`src/rtl/program_loader_host.sv`:
```
// rtl/program_loader_host.sv - host-side image loader and CPU start/run supervisor
// Streams bytes into memory, releases the CPU, handshakes start/done and supervises the run.
module program_loader_host #(
  parameter int ADDR_W       = 12,
  parameter int BASE_ADDR    = 0,
  parameter int START_CYC    = 2,
  parameter int DONE_TIMEOUT = 64,
  parameter int RUN_LIMIT    = 0
) (
  input  logic              clk,
  input  logic              rst,
  input  logic              ld_valid,
  input  logic [7:0]        ld_data,
  input  logic              ld_last,
  output logic              ld_ready,
  output logic [ADDR_W-1:0] mem_addr,
  output logic [7:0]        mem_wdata,
  output logic              mem_we,
  input  logic              cpu_done,
  output logic              cpu_start,
  output logic              cpu_rst,
  input  logic              abort,
  input  logic              err_clr,
  output logic              busy,
  output logic              run,
  output logic              err
);

  typedef enum logic [2:0] {
    S_IDLE,
    S_LOAD,
    S_RELEASE,
    S_START_HI,
    S_RUN,
    S_ERROR
  } state_t;

  localparam logic [ADDR_W-1:0] BASE = ADDR_W'(BASE_ADDR);
  localparam logic [ADDR_W-1:0] TOP  = '1;

  state_t            state, state_nxt;
  logic [ADDR_W-1:0] ptr, ptr_nxt;
  logic [31:0]       cnt, cnt_nxt;
  logic              seen_low, seen_low_nxt;
  logic              wr_nxt;
  logic              accept;
  logic              left_idle;

  assign accept    = ld_valid & ld_ready;
  // The CPU has acknowledged start once done has been seen low in START_HI.
  assign left_idle = seen_low | ~cpu_done;

  always_comb begin
    state_nxt    = state;
    ptr_nxt      = ptr;
    cnt_nxt      = cnt + 32'd1;
    seen_low_nxt = seen_low;
    wr_nxt       = 1'b0;
    case (state)
      S_IDLE, S_LOAD: begin
        if (accept) begin
          wr_nxt  = 1'b1;
          ptr_nxt = ptr + 1'b1;
          if (ld_last)          state_nxt = S_RELEASE;
          else if (ptr == TOP)  state_nxt = S_ERROR;
          else                  state_nxt = S_LOAD;
        end
      end
      S_RELEASE: begin
        if (cpu_done)                               state_nxt = S_START_HI;
        else if (cnt == 32'(DONE_TIMEOUT - 1))      state_nxt = S_ERROR;
      end
      S_START_HI: begin
        if (!cpu_done) seen_low_nxt = 1'b1;
        if (cnt >= 32'(START_CYC - 1) && left_idle) state_nxt = S_RUN;
        else if (!left_idle && cnt == 32'(DONE_TIMEOUT - 1)) state_nxt = S_ERROR;
      end
      S_RUN: begin
        if (abort)                                  state_nxt = S_IDLE;
        else if (cpu_done)                          state_nxt = S_IDLE;
        else if (RUN_LIMIT != 0 && cnt == 32'(RUN_LIMIT - 1)) state_nxt = S_IDLE;
      end
      S_ERROR: begin
        if (err_clr) state_nxt = S_IDLE;
      end
      default: state_nxt = S_IDLE;
    endcase
    // Per-state counters restart on every transition.
    if (state_nxt != state) begin
      cnt_nxt      = 32'd0;
      seen_low_nxt = 1'b0;
    end
    if (state_nxt == S_IDLE) ptr_nxt = BASE;
  end

  always_ff @(posedge clk or negedge rst) begin
    if (!rst) begin
      state    <= S_IDLE;
      ptr      <= BASE;
      cnt      <= 32'd0;
      seen_low <= 1'b0;
    end else begin
      state    <= state_nxt;
      ptr      <= ptr_nxt;
      cnt      <= cnt_nxt;
      seen_low <= seen_low_nxt;
    end
  end

  // Outputs are registered from the next state so they track the state register.
  always_ff @(posedge clk or negedge rst) begin
    if (!rst) begin
      ld_ready  <= 1'b0;
      mem_we    <= 1'b0;
      mem_addr  <= BASE;
      mem_wdata <= 8'd0;
      cpu_start <= 1'b0;
      cpu_rst   <= 1'b1;
      run       <= 1'b0;
      err       <= 1'b0;
      busy      <= 1'b0;
    end else begin
      ld_ready  <= (state_nxt == S_IDLE) || (state_nxt == S_LOAD);
      mem_we    <= wr_nxt;
      if (wr_nxt) begin
        mem_addr  <= ptr;
        mem_wdata <= ld_data;
      end
      cpu_start <= (state_nxt == S_START_HI);
      cpu_rst   <= !((state_nxt == S_RELEASE) || (state_nxt == S_START_HI) || (state_nxt == S_RUN));
      run       <= (state_nxt == S_RUN);
      err       <= (state_nxt == S_ERROR);
      busy      <= !((state_nxt == S_IDLE) || (state_nxt == S_ERROR));
    end
  end

endmodule

```
`config.mk`:
```
export PLATFORM = ihp-sg13g2
export DESIGN_NAME = program_loader_host
export DESIGN_NICKNAME = d
export VERILOG_FILES = /design/src/rtl/program_loader_host.sv
export SDC_FILE = /design/constraint.sdc
export NUM_CORES = 1
export LEC_CHECK = 0
export BUFFER_PORTS_ARGS = -buffer_cell sg13g2_buf_2
export CAP_MARGIN = 20
export CORE_UTILIZATION = 45
export CTS_CLUSTER_DIAMETER = 100
export CTS_CLUSTER_SIZE = 7
export DETAILED_ROUTE_END_ITERATION = 12
export PLACE_DENSITY = 0.68
export SLEW_MARGIN = 20
export SYNTH_ARGS = -nofsm -noshare
export SYNTH_HDL_FRONTEND = slang
export SYNTH_SLANG_ARGS = --single-unit
```
`constraint.sdc`:
```
create_clock -name clk -period 1.45 [get_ports clk]
set_input_delay 0.0725 -clock clk [delete_from_list [all_inputs] [get_ports clk]]
set_output_delay 0.0725 -clock clk [all_outputs]
set_load 0.01 [all_outputs]
```
==> qor.yml, run 1 <==
global_route:
  grt_max_degree: 17
  grt_usage_pct: 6.86
  grt_pass1_vias: 3128
  grt_pass1_wl_mm: 19.3
  gr-total-overflow: 0
  grt_antenna_before_repair: 0
clock_network:
  clkLatencyLatePin_ns: 0.33
  clock_sinks: 75
  cts-root-buf: "buf_4"
  cts_buffers: 17
  htree_levels: 4
  cts_tree: "done"
  clk_path_buf_depth: 2
  cts.clk_slew.worst_paths_ns: 0.04
logic_synthesis:
  synthCells: 342
  synth_top_area_cell: "dfrbpq_1"
  synthesis.nets: 357
  synth_seq_cells: 75
  yosys-top-cells-area: "dfrbpq_1 (55%), xor2_1 (6.3%), mux2_1 (5.5%)"
  synthFlopType: "dfrbpq_1"
  ys_top_cells_by_count: "dfrbpq_1 (75), nor3_1 (36), xor2_1 (29)"
  yosysTopAreaCellShare_pct: 55.4
  yosys_warnings: 1
  synth_most_common_cell: "dfrbpq_1"
  ys_types: 33
  synth-seq-area-share_pct: 55.4
  synth_area_um2: 6640
  synth.avg_cell_area_um2: 19.4
critical_path:
  slowest_stage: "dfrbpq_2"
  arrival_ns: 1.70
  cp_common_cell: "buf_2"
  slowest_delay_ns: 0.19
  r2r_end: "ptr[2]$_DFFE_PN0P_"
  worstPathRequired_ns: 1.65
  crit_family: "simple AND/OR/NAND/NOR gates"
  rr_worst_depth: 10
  r2r_start: "cnt[6]$_DFF_PN0_"
  crit_type: "flop to flop"
  cp-end-kind: "flop"
  worst-path-max-fanout: 3
  rrSetupSlack_ns: -0.05
  path_buf_inv: 4
  start_kind: "flop"
  path_cells: "nor4_2 -> nand4_1 -> buf_2 -> or3_1 -> buf_2 -> a221oi_1 -> or4_2 -> inv_4 -> buf_2 -> a21oi_2"
drt:
  via_per_inst: 5.96
  drtPass1Iterations: 4
  antenna_left: 0
  wire_per_inst_um: 24.0
  via_count: 3018
  drc: 0
  wl_mm: 12.1
  drt_iter0_markers: 195
timing:
  clock.fmax_mhz: 668
  worst_pin_slew_ns: 0.284
  fin_worst_skew_ns: 0.00608
  period_needed_ns: 1.50
  max-slew-margin-rel_pct: 88.7
  setup_viol: 40
  rsz0062_at_grt: "yes"
  drv_fanout: 1
  slew_viol_final: 0
  layout_setup_ws_ns: -0.0481
  hold_violations: 0
  fin_crit_sh_pct: 103
cells_and_area:
  finalNetCount: 518
  finalNonFillerCells: 506
  drive_gt1_share_pct: 30.4
  finish.utilization_pct: 62.6
  area_growth_pct: 33.8
  num_antenna_cells: 0
floorplanning:
  die_width_um: 156
  die_area_um2: 24500
  fp-row-count: 31
  io_pins: 42
  well_tap_count: 0
  initial_core_util_pct: 46.8
  core_area_um2: 14200
  die_h_um: 156
min_path:
  worstHoldEndpoint: "seen_low$_DFFE_PN0P_"
  min_path_cells: 4
  min_path_type: "input pin to flop"
  hp-start: "cpu_done"
placement:
  post-dp-hpwl_mm: 8.42
  port_buffers: 41
  gp_congestion: 0.443
  placed_cells: 455
outcome:
  outcome: "finished, violations left"
  failed_checks: "max-fanout violations, negative setup slack"
power:
  p_per_area_nw_per_um2: 795
  irDropWorstVdd_mv: 15.9
  total_power_mw: 7.06
  power.leakage_nw: 402
flow_run:
  cap_violations: 0
flip-flops by register name, summed over array words and instances (netlist names):
name and flops:
mem_we 1, cnt 32, run 1, seen_low 1, err 1, mem_wdata 8
busy 1, cpu_start 1, ld_ready 1, cpu_rst 1, mem_addr 12, state 3
ptr 12
cells by family (layout without fill, tap and decap cells):
group,count (synthesis),in the layout,share of synthesized area [%]
xor+xnor,43,43,9.40
mux,20,20,5.47
buf+inv,31,195,4.40
simple gates,141,141,20.4
compound gates,32,32,4.92
flops,75,75,55.4
worst reg2reg max path, stage by stage, from the launching register on:
cell and delay [ns]:
dfrbpq_2 0.19, nor4_2 0.16, nand4_1 0.13, buf_2 0.11, or3_1 0.17, buf_2 0.10
a221oi_1 0.17, or4_2 0.16, inv_4 0.03, buf_2 0.09, a21oi_2 0.07
worst max path at each step:
stage                     cells past startpoint                 end               from
after global placement                        9   cnt[11]$_DFF_PN0_   cnt[6]$_DFF_PN0_
after CTS                                     9    cnt[5]$_DFF_PN0_  cnt[29]$_DFF_PN0_
after global routing                         10  ptr[2]$_DFFE_PN0P_   cnt[6]$_DFF_PN0_
after floorplan                               7   cnt[28]$_DFF_PN0_   cnt[0]$_DFF_PN0_
final                                        10  ptr[2]$_DFFE_PN0P_   cnt[6]$_DFF_PN0_
after detailed placement                      9    cnt[5]$_DFF_PN0_   cnt[6]$_DFF_PN0_
placed cells by master (no fill, tap or decap), types with 15 or more instances in the layout:
| master | count |
|---|---|
| xor2_1 | 29 |
| dfrbpq_1 | 72 |
| mux2_1 | 20 |
| buf_2 | 56 |
| nand2_1 | 15 |
| buf_1 | 72 |
| nor3_2 | 27 |
| inv_1 | 18 |
| nand4_1 | 16 |
| buf_8 | 34 |
stage by stage:
stage	instance area [um^2]	setup slack, ns	TNS (ns)	hold slack (ns)
final	8880	-0.0481	-1.15	0.0420
after global routing	8880	-0.145	-5.54	0.0397
after CTS	8460	-0.0231	-0.113	0.0248
after detailed placement	7610	-0.144	-4.08	0.265
after global placement	7610	-0.101	-2.96	0.266
after floorplan	6640	0.00527	0	0.170
timing repair:
action                                  CTS  global route
hold endpoints to repair                 13             0
hold buffers                              9             0
endpoints found under the setup margin   51            53
gates resized for setup                  27            52
pin swaps                                 9            23
setup buffers                            11            12
per-layer routing:
layer	GRT usage (%)	vias to the layer above	wire, um
Metal1	-	1601	-
Metal2	17.6	1368	6680
Metal3	10.6	49	5160
Metal4	0.0934	0	289
Metal5	0	-	0
report_power, final:
part | switching [mW] | total [mW] | internal (mW)
Sequential | 0.114 | 3.35 | 3.23
Combinational | 1.11 | 2.33 | 1.22
Clock | 0.540 | 1.38 | 0.840
Total | 1.76 | 7.06 | 5.30
final cells by class:
type / count / area, um^2
Fill cell: 676 / 5300
Clock inverter: 5 / 27.2
Sequential cell: 75 / 3680
Timing Repair Buffer: 159 / 1690
Inverter: 14 / 81.6
Multi-Input combinational cell: 236 / 3010
Clock buffer: 17 / 392
Note: power is estimated with default switching activity, not from simulation.
==> inputs of run 2 (changes only) <==
--- a/config.mk
+++ b/config.mk
@@ -5,13 +5,13 @@
 export SDC_FILE = /design/constraint.sdc
 export NUM_CORES = 1
 export LEC_CHECK = 0
-export BUFFER_PORTS_ARGS = -buffer_cell sg13g2_buf_2
 export CAP_MARGIN = 20
 export CORE_UTILIZATION = 45
 export CTS_CLUSTER_DIAMETER = 100
 export CTS_CLUSTER_SIZE = 7
 export DETAILED_ROUTE_END_ITERATION = 12
-export PLACE_DENSITY = 0.68
+export DONT_BUFFER_PORTS = 1
+export SKIP_CTS_REPAIR_TIMING = 1
 export SLEW_MARGIN = 20
 export SYNTH_ARGS = -nofsm -noshare
 export SYNTH_HDL_FRONTEND = slang
==> qor.yml, run 2 (same netlist as run 1, synthesis figures left out) <==
outcome:
  outcome: "finished, violations left"
  failed_checks: "max-fanout violations, negative setup slack"
clock_network:
  cts.clk_slew.worst_paths_ns: 0.03
  cts_buffers: 17
  cts_tree: "done"
  clock_sinks: 75
  clkLatencyLatePin_ns: 0.33
  cts-root-buf: "buf_4"
  htree_levels: 4
  clk_path_buf_depth: 2
floorplanning:
  die_area_um2: 24500
  die_h_um: 156
  initial_core_util_pct: 46.8
  fp-row-count: 31
  well_tap_count: 0
  core_area_um2: 14200
  io_pins: 42
  die_width_um: 156
timing:
  fin_crit_sh_pct: 103
  slew_viol_final: 0
  clock.fmax_mhz: 673
  fin_worst_skew_ns: 0.00512
  max-slew-margin-rel_pct: 90.8
  rsz0062_at_grt: "yes"
  layout_setup_ws_ns: -0.0366
  drv_fanout: 2
  period_needed_ns: 1.49
  setup_viol: 26
  holdWs_ns: 0.0386
  hold_violations: 0
  worst_pin_slew_ns: 0.231
global_route:
  gr-total-overflow: 0
  grt_antenna_before_repair: 0
  grt_pass1_vias: 2701
  grt_max_degree: 76
  grt_usage_pct: 5.99
  grt_pass1_wl_mm: 16.8
drt:
  via_per_inst: 6.25
  wl_metal3_mm: 4.95
  top_layer: "Metal4"
  drt_iter0_markers: 152
  via_count: 2801
  antenna_left: 0
  drc: 0
  wl_metal4_um: 142
  drt-metal2-wl_mm: 6.32
  wire_per_inst_um: 25.5
  drtPass1Iterations: 4
  wl_mm: 11.4
cells_and_area:
  final_common_cell: "dfrbpq_1"
  area_growth_pct: 26.2
  final_area_um2: 8380
  largest_register_ffs: 32
  final_cell_mix: "dfrbpq_1 (73), buf_1 (64), xor2_1 (29), buf_8 (29), nor3_2 (23)"
  drive_gt1_share_pct: 21.4
  num_antenna_cells: 0
  finalNetCount: 460
  reg_top3: "cnt (32), mem_addr (12), ptr (12)"
  largest_register: "cnt"
  finish.utilization_pct: 59.1
min_path:
  hp-start: "ld_valid"
  min_path_cells: 3
  min_path_type: "input pin to flop"
  worstHoldEndpoint: "mem_we$_DFF_PN0_"
placement:
  port_buffers: 0
  placed_cell_area_um2: 7190
  post-dp-hpwl_mm: 7.64
  gp_congestion: 0.438
  place_ws_ns: -0.108
critical_path:
  arrival_ns: 1.70
  worstPathRequired_ns: 1.66
  r2r_end: "busy$_DFF_PN0_"
  crit_type: "flop to flop"
  cp-end-kind: "flop"
  rrSetupSlack_ns: -0.04
  rr_worst_depth: 9
  r2r_start: "cnt[6]$_DFF_PN0_"
  start_kind: "flop"
  worst-path-max-fanout: 8
power:
  power.leakage_nw: 427
  p_per_area_nw_per_um2: 816
  irDropWorstVdd_mv: 22.3
flow_run:
  cap_violations: 0
==> run 2: cell count changes in the layout (fill, tap and decap cells not counted), sizes merged <==
cell	previous run	this run
buf	167	108
dlygate4sd3	9	10
==> run 2: through the flow <==
step / std cells / total power [mW] / TNS [ns]
2_1_floorplan: 342 / 4.36 / 0
3_3_place_gp: 406 / 4.85 / -3.62
3_5_place_dp: 406 / 4.87 / -3.80
4_1_cts: 428 / 6.27 / -4.25
5_1_grt: 448 / 7.13 / -6.38
6_report: 448 / 6.84 / -0.184
==> run 2: where the power goes <==
part           switching, mW  internal, mW  total (mW)
clock                  0.550         0.840        1.39
sequential             0.180          3.23        3.41
combinational          0.977          1.06        2.04
total                   1.71          5.13        6.84
==> run 2: critical path: stages, from the launching register on <==
cell,delay (ns)
dfrbpq_1,0.19
nor4_2,0.16
nand4_1,0.16
buf_1,0.13
buf_1,0.11
nor3_2,0.13
or3_1,0.11
a221oi_1,0.10
buf_4,0.14
mux2_1,0.13
==> run 2: final cells by class <==
type | instances | area (um^2)
clock buffer | 17 | 392
clock inverter | 5 | 27.2
fill | 699 | 5800
inverter | 14 | 83.5
multi-input combinational | 236 | 2960
sequential | 75 | 3680
timing repair buffer | 101 | 1230
==> run 2: metal layers <==
metal / track usage, % / vias to the layer above
Metal1: - / 1475
Metal2: 14.9 / 1281
Metal3: 9.62 / 45
Metal4: 0 / 0
Metal5: 0 / -
==> run 2: worst max-delay path by stage <==
stage / slack [ns] / from / endpoint
6_report: -0.04 / cnt[6]$_DFF_PN0_ / busy$_DFF_PN0_
5_1_grt: -0.14 / cnt[17]$_DFF_PN0_ / ptr[7]$_DFFE_PN0P_
4_1_cts: -0.13 / cnt[16]$_DFF_PN0_ / cnt[15]$_DFF_PN0_
3_5_place_dp: -0.11 / cnt[16]$_DFF_PN0_ / cnt[5]$_DFF_PN0_
3_3_place_gp: -0.12 / cnt[16]$_DFF_PN0_ / cnt[15]$_DFF_PN0_
2_1_floorplan: 0.005 / cnt[0]$_DFF_PN0_ / cnt[28]$_DFF_PN0_
==> inputs of run 3 (changes only) <==
--- a/config.mk
+++ b/config.mk
@@ -5,6 +5,7 @@
 export SDC_FILE = /design/constraint.sdc
 export NUM_CORES = 1
 export LEC_CHECK = 0
+export ABC_AREA = 1
 export CAP_MARGIN = 20
 export CORE_UTILIZATION = 45
 export CTS_CLUSTER_DIAMETER = 100
==> qor.yml, run 3 <==
timing:
  layout_setup_ws_ns: -0.339
  slew_viol_final: 0
  period_needed_ns: 1.79
  setup_viol: 50
  hold_violations: 0
  fin_worst_skew_ns: 0.00846
  fin_crit_sh_pct: 123
  max-slew-margin-rel_pct: 89.6
  worst_pin_slew_ns: 0.261
  clock.fmax_mhz: 559
  drv_fanout: 2
  holdWs_ns: 0.0252
  rsz0062_at_grt: "yes"
critical_path:
  worst-path-max-fanout: 6
  crit_type: "flop to flop"
  start_kind: "flop"
  path_depth: 11
  cp_common_cell: "nor3_2"
  slowest_stage: "nor3_2"
  path_buf_inv: 1
  crit_family: "simple AND/OR/NAND/NOR gates"
  worstPathRequired_ns: 1.66
  cp-end-kind: "flop"
  path_cells: "nand2_2 -> nor3_2 -> nand4_1 -> nor3_2 -> nand4_1 -> nor3_2 -> nand4_1 -> nor3_2 -> buf_1 -> nand2_1 -> a21oi_1"
  slowest_delay_ns: 0.22
  arrival_ns: 2.00
  rr_worst_depth: 11
drt:
  drtPass1Iterations: 4
  wire_per_inst_um: 22.1
  drt_iter0_markers: 138
  wl_mm: 11.1
  via_count: 2855
  via_per_inst: 5.68
  antenna_left: 0
  drc: 0
outcome:
  failed_checks: "max-fanout violations, negative setup slack"
  outcome: "finished, violations left"
logic_synthesis:
  ys_types: 23
  synthSimpleGateAreaFrac_pct: 27.4
  yosys-top-cells-area: "dfrbpq_1 (60%), nor2_1 (6.5%), nor3_1 (5.9%)"
  synthesis.nets: 381
  synth_top_area_cell: "dfrbpq_1"
  synth_comb_area_leader: "simple AND/OR/NAND/NOR gates"
  synthFlopType: "dfrbpq_1"
  synth_area_um2: 6110
  synth-seq-area-share_pct: 60.1
  yosys_warnings: 1
  synth_xor_area_share_pct: 0
  synthCells: 366
  synth_mux_area_share_pct: 2.97
  ys_top_cells_by_count: "dfrbpq_1 (75), nor2_1 (55), inv_1 (52)"
  synth_seq_cells: 75
  synth_most_common_cell: "dfrbpq_1"
  synth.avg_cell_area_um2: 16.7
  synth-compound-area-share_pct: 3.95
  yosysTopAreaCellShare_pct: 60.1
floorplanning:
  core_area_um2: 13200
  fp-row-count: 30
  initial_core_util_pct: 46.4
  die_h_um: 152
  well_tap_count: 0
  die_width_um: 152
  die_area_um2: 23000
  io_pins: 42
global_route:
  grt_pass1_wl_mm: 16.7
  gr-total-overflow: 0
  grt_antenna_before_repair: 0
  grt_pass1_vias: 2758
  grt_max_degree: 76
  grt_usage_pct: 6.27
placement:
  post-dp-hpwl_mm: 7.42
  placed_cells: 449
  port_buffers: 0
  placed_cell_area_um2: 6770
  gp_congestion: 0.471
clock_network:
  cts_tree: "done"
  cts.clk_slew.worst_paths_ns: 0.03
  clkLatencyLatePin_ns: 0.34
  clk_path_buf_depth: 2
  cts-root-buf: "buf_4"
  clock_sinks: 75
  htree_levels: 4
  cts_buffers: 17
cells_and_area:
  final_cell_mix: "buf_1 (93), dfrbpq_1 (70), inv_1 (54)"
  reg_top3: "cnt (32), mem_addr (12), ptr (12)"
  largest_register_ffs: 32
  finalNetCount: 505
  area_growth_pct: 31.9
  final_area_um2: 8060
  drive_gt1_share_pct: 21.9
  finalNonFillerCells: 503
  num_antenna_cells: 0
  largest_register: "cnt"
  final_common_cell: "buf_1"
  fill_cells: 672
power:
  p_per_area_nw_per_um2: 815
  power.leakage_nw: 370
  irDropWorstVdd_mv: 13.8
flow_run:
  cap_violations: 0
min_path:
  min_path_cells: 5
  min_path_type: "input pin to flop"
==> run 3: worst reg2reg max path, stage delays in order (launching register included) <==
cell      delay (ns)
dfrbpq_2        0.19
nand2_2         0.06
nor3_2          0.10
nand4_1         0.18
nor3_2          0.12
nand4_1         0.17
nor3_2          0.15
nand4_1         0.20
nor3_2          0.22
buf_1           0.13
nand2_1         0.07
a21oi_1         0.08
==> run 3: logic make-up (layout without fill, tap and decap cells) <==
group | after synthesis | count (layout)
buffers and inverters | 60 | 197
AOI/OAI and AO/OA | 26 | 26
and+or+nand+nor | 195 | 195
DFF | 75 | 75
muxes | 10 | 10
==> run 3: final cells by class <==
| cell class | count | area (um^2) | share of cell area, % |
|---|---|---|---|
| Clock buffer | 27 | 464 | 5.76 |
| Clock inverter | 5 | 27.2 | 0.338 |
| Inverter | 53 | 310 | 3.85 |
| Multi-Input combinational cell | 231 | 2460 | 30.5 |
| Sequential cell | 75 | 3680 | 45.7 |
| Timing Repair Buffer | 112 | 1110 | 13.8 |
==> run 3: worst paths after layout <==
check	start	endpoint	slack (ns)
worst max-delay path	cnt[1]$_DFF_PN0_	cnt[28]$_DFF_PN0_	-0.34
worst min-delay path	ld_last	state[1]$_DFF_PN0_	0.03
worst max register to register	cnt[1]$_DFF_PN0_	cnt[28]$_DFF_PN0_	-0.34
worst min register to register	seen_low$_DFFE_PN0P_	seen_low$_DFFE_PN0P_	0.31
max in group asynchronous	rst	cnt[7]$_DFF_PN0_	0.94
min in group asynchronous	rst	ptr[6]$_DFFE_PN0P_	0.46
==> run 3: power breakdown <==
group | switching, mW | internal, mW | total, mW
clock | 0.578 | 0.919 | 1.50
combinational | 0.883 | 0.832 | 1.71
sequential | 0.149 | 3.21 | 3.36
total | 1.61 | 4.96 | 6.57
==> run 3: metal layers <==
layer	global-route usage [%]	vias to the layer above	wire length, um
Metal5	0	-	0
Metal4	0	0	196
Metal3	9.20	42	4350
Metal2	16.8	1285	6580
Metal1	-	1528	-
==> run 3: metrics by stage <==
step | util [%] | total power, mW | TNS (ns) | setup WS, ns
floorplan | - | 4.13 | -4.65 | -0.352
finish | 61.2 | 6.57 | -12.52 | -0.339
global placement | 51.4 | 4.43 | -10.55 | -0.279
detailed placement | 51.4 | 4.45 | -11.46 | -0.299
CTS | 55.1 | 5.94 | -12.17 | -0.320
global route | 61.2 | 6.87 | -19.89 | -0.496
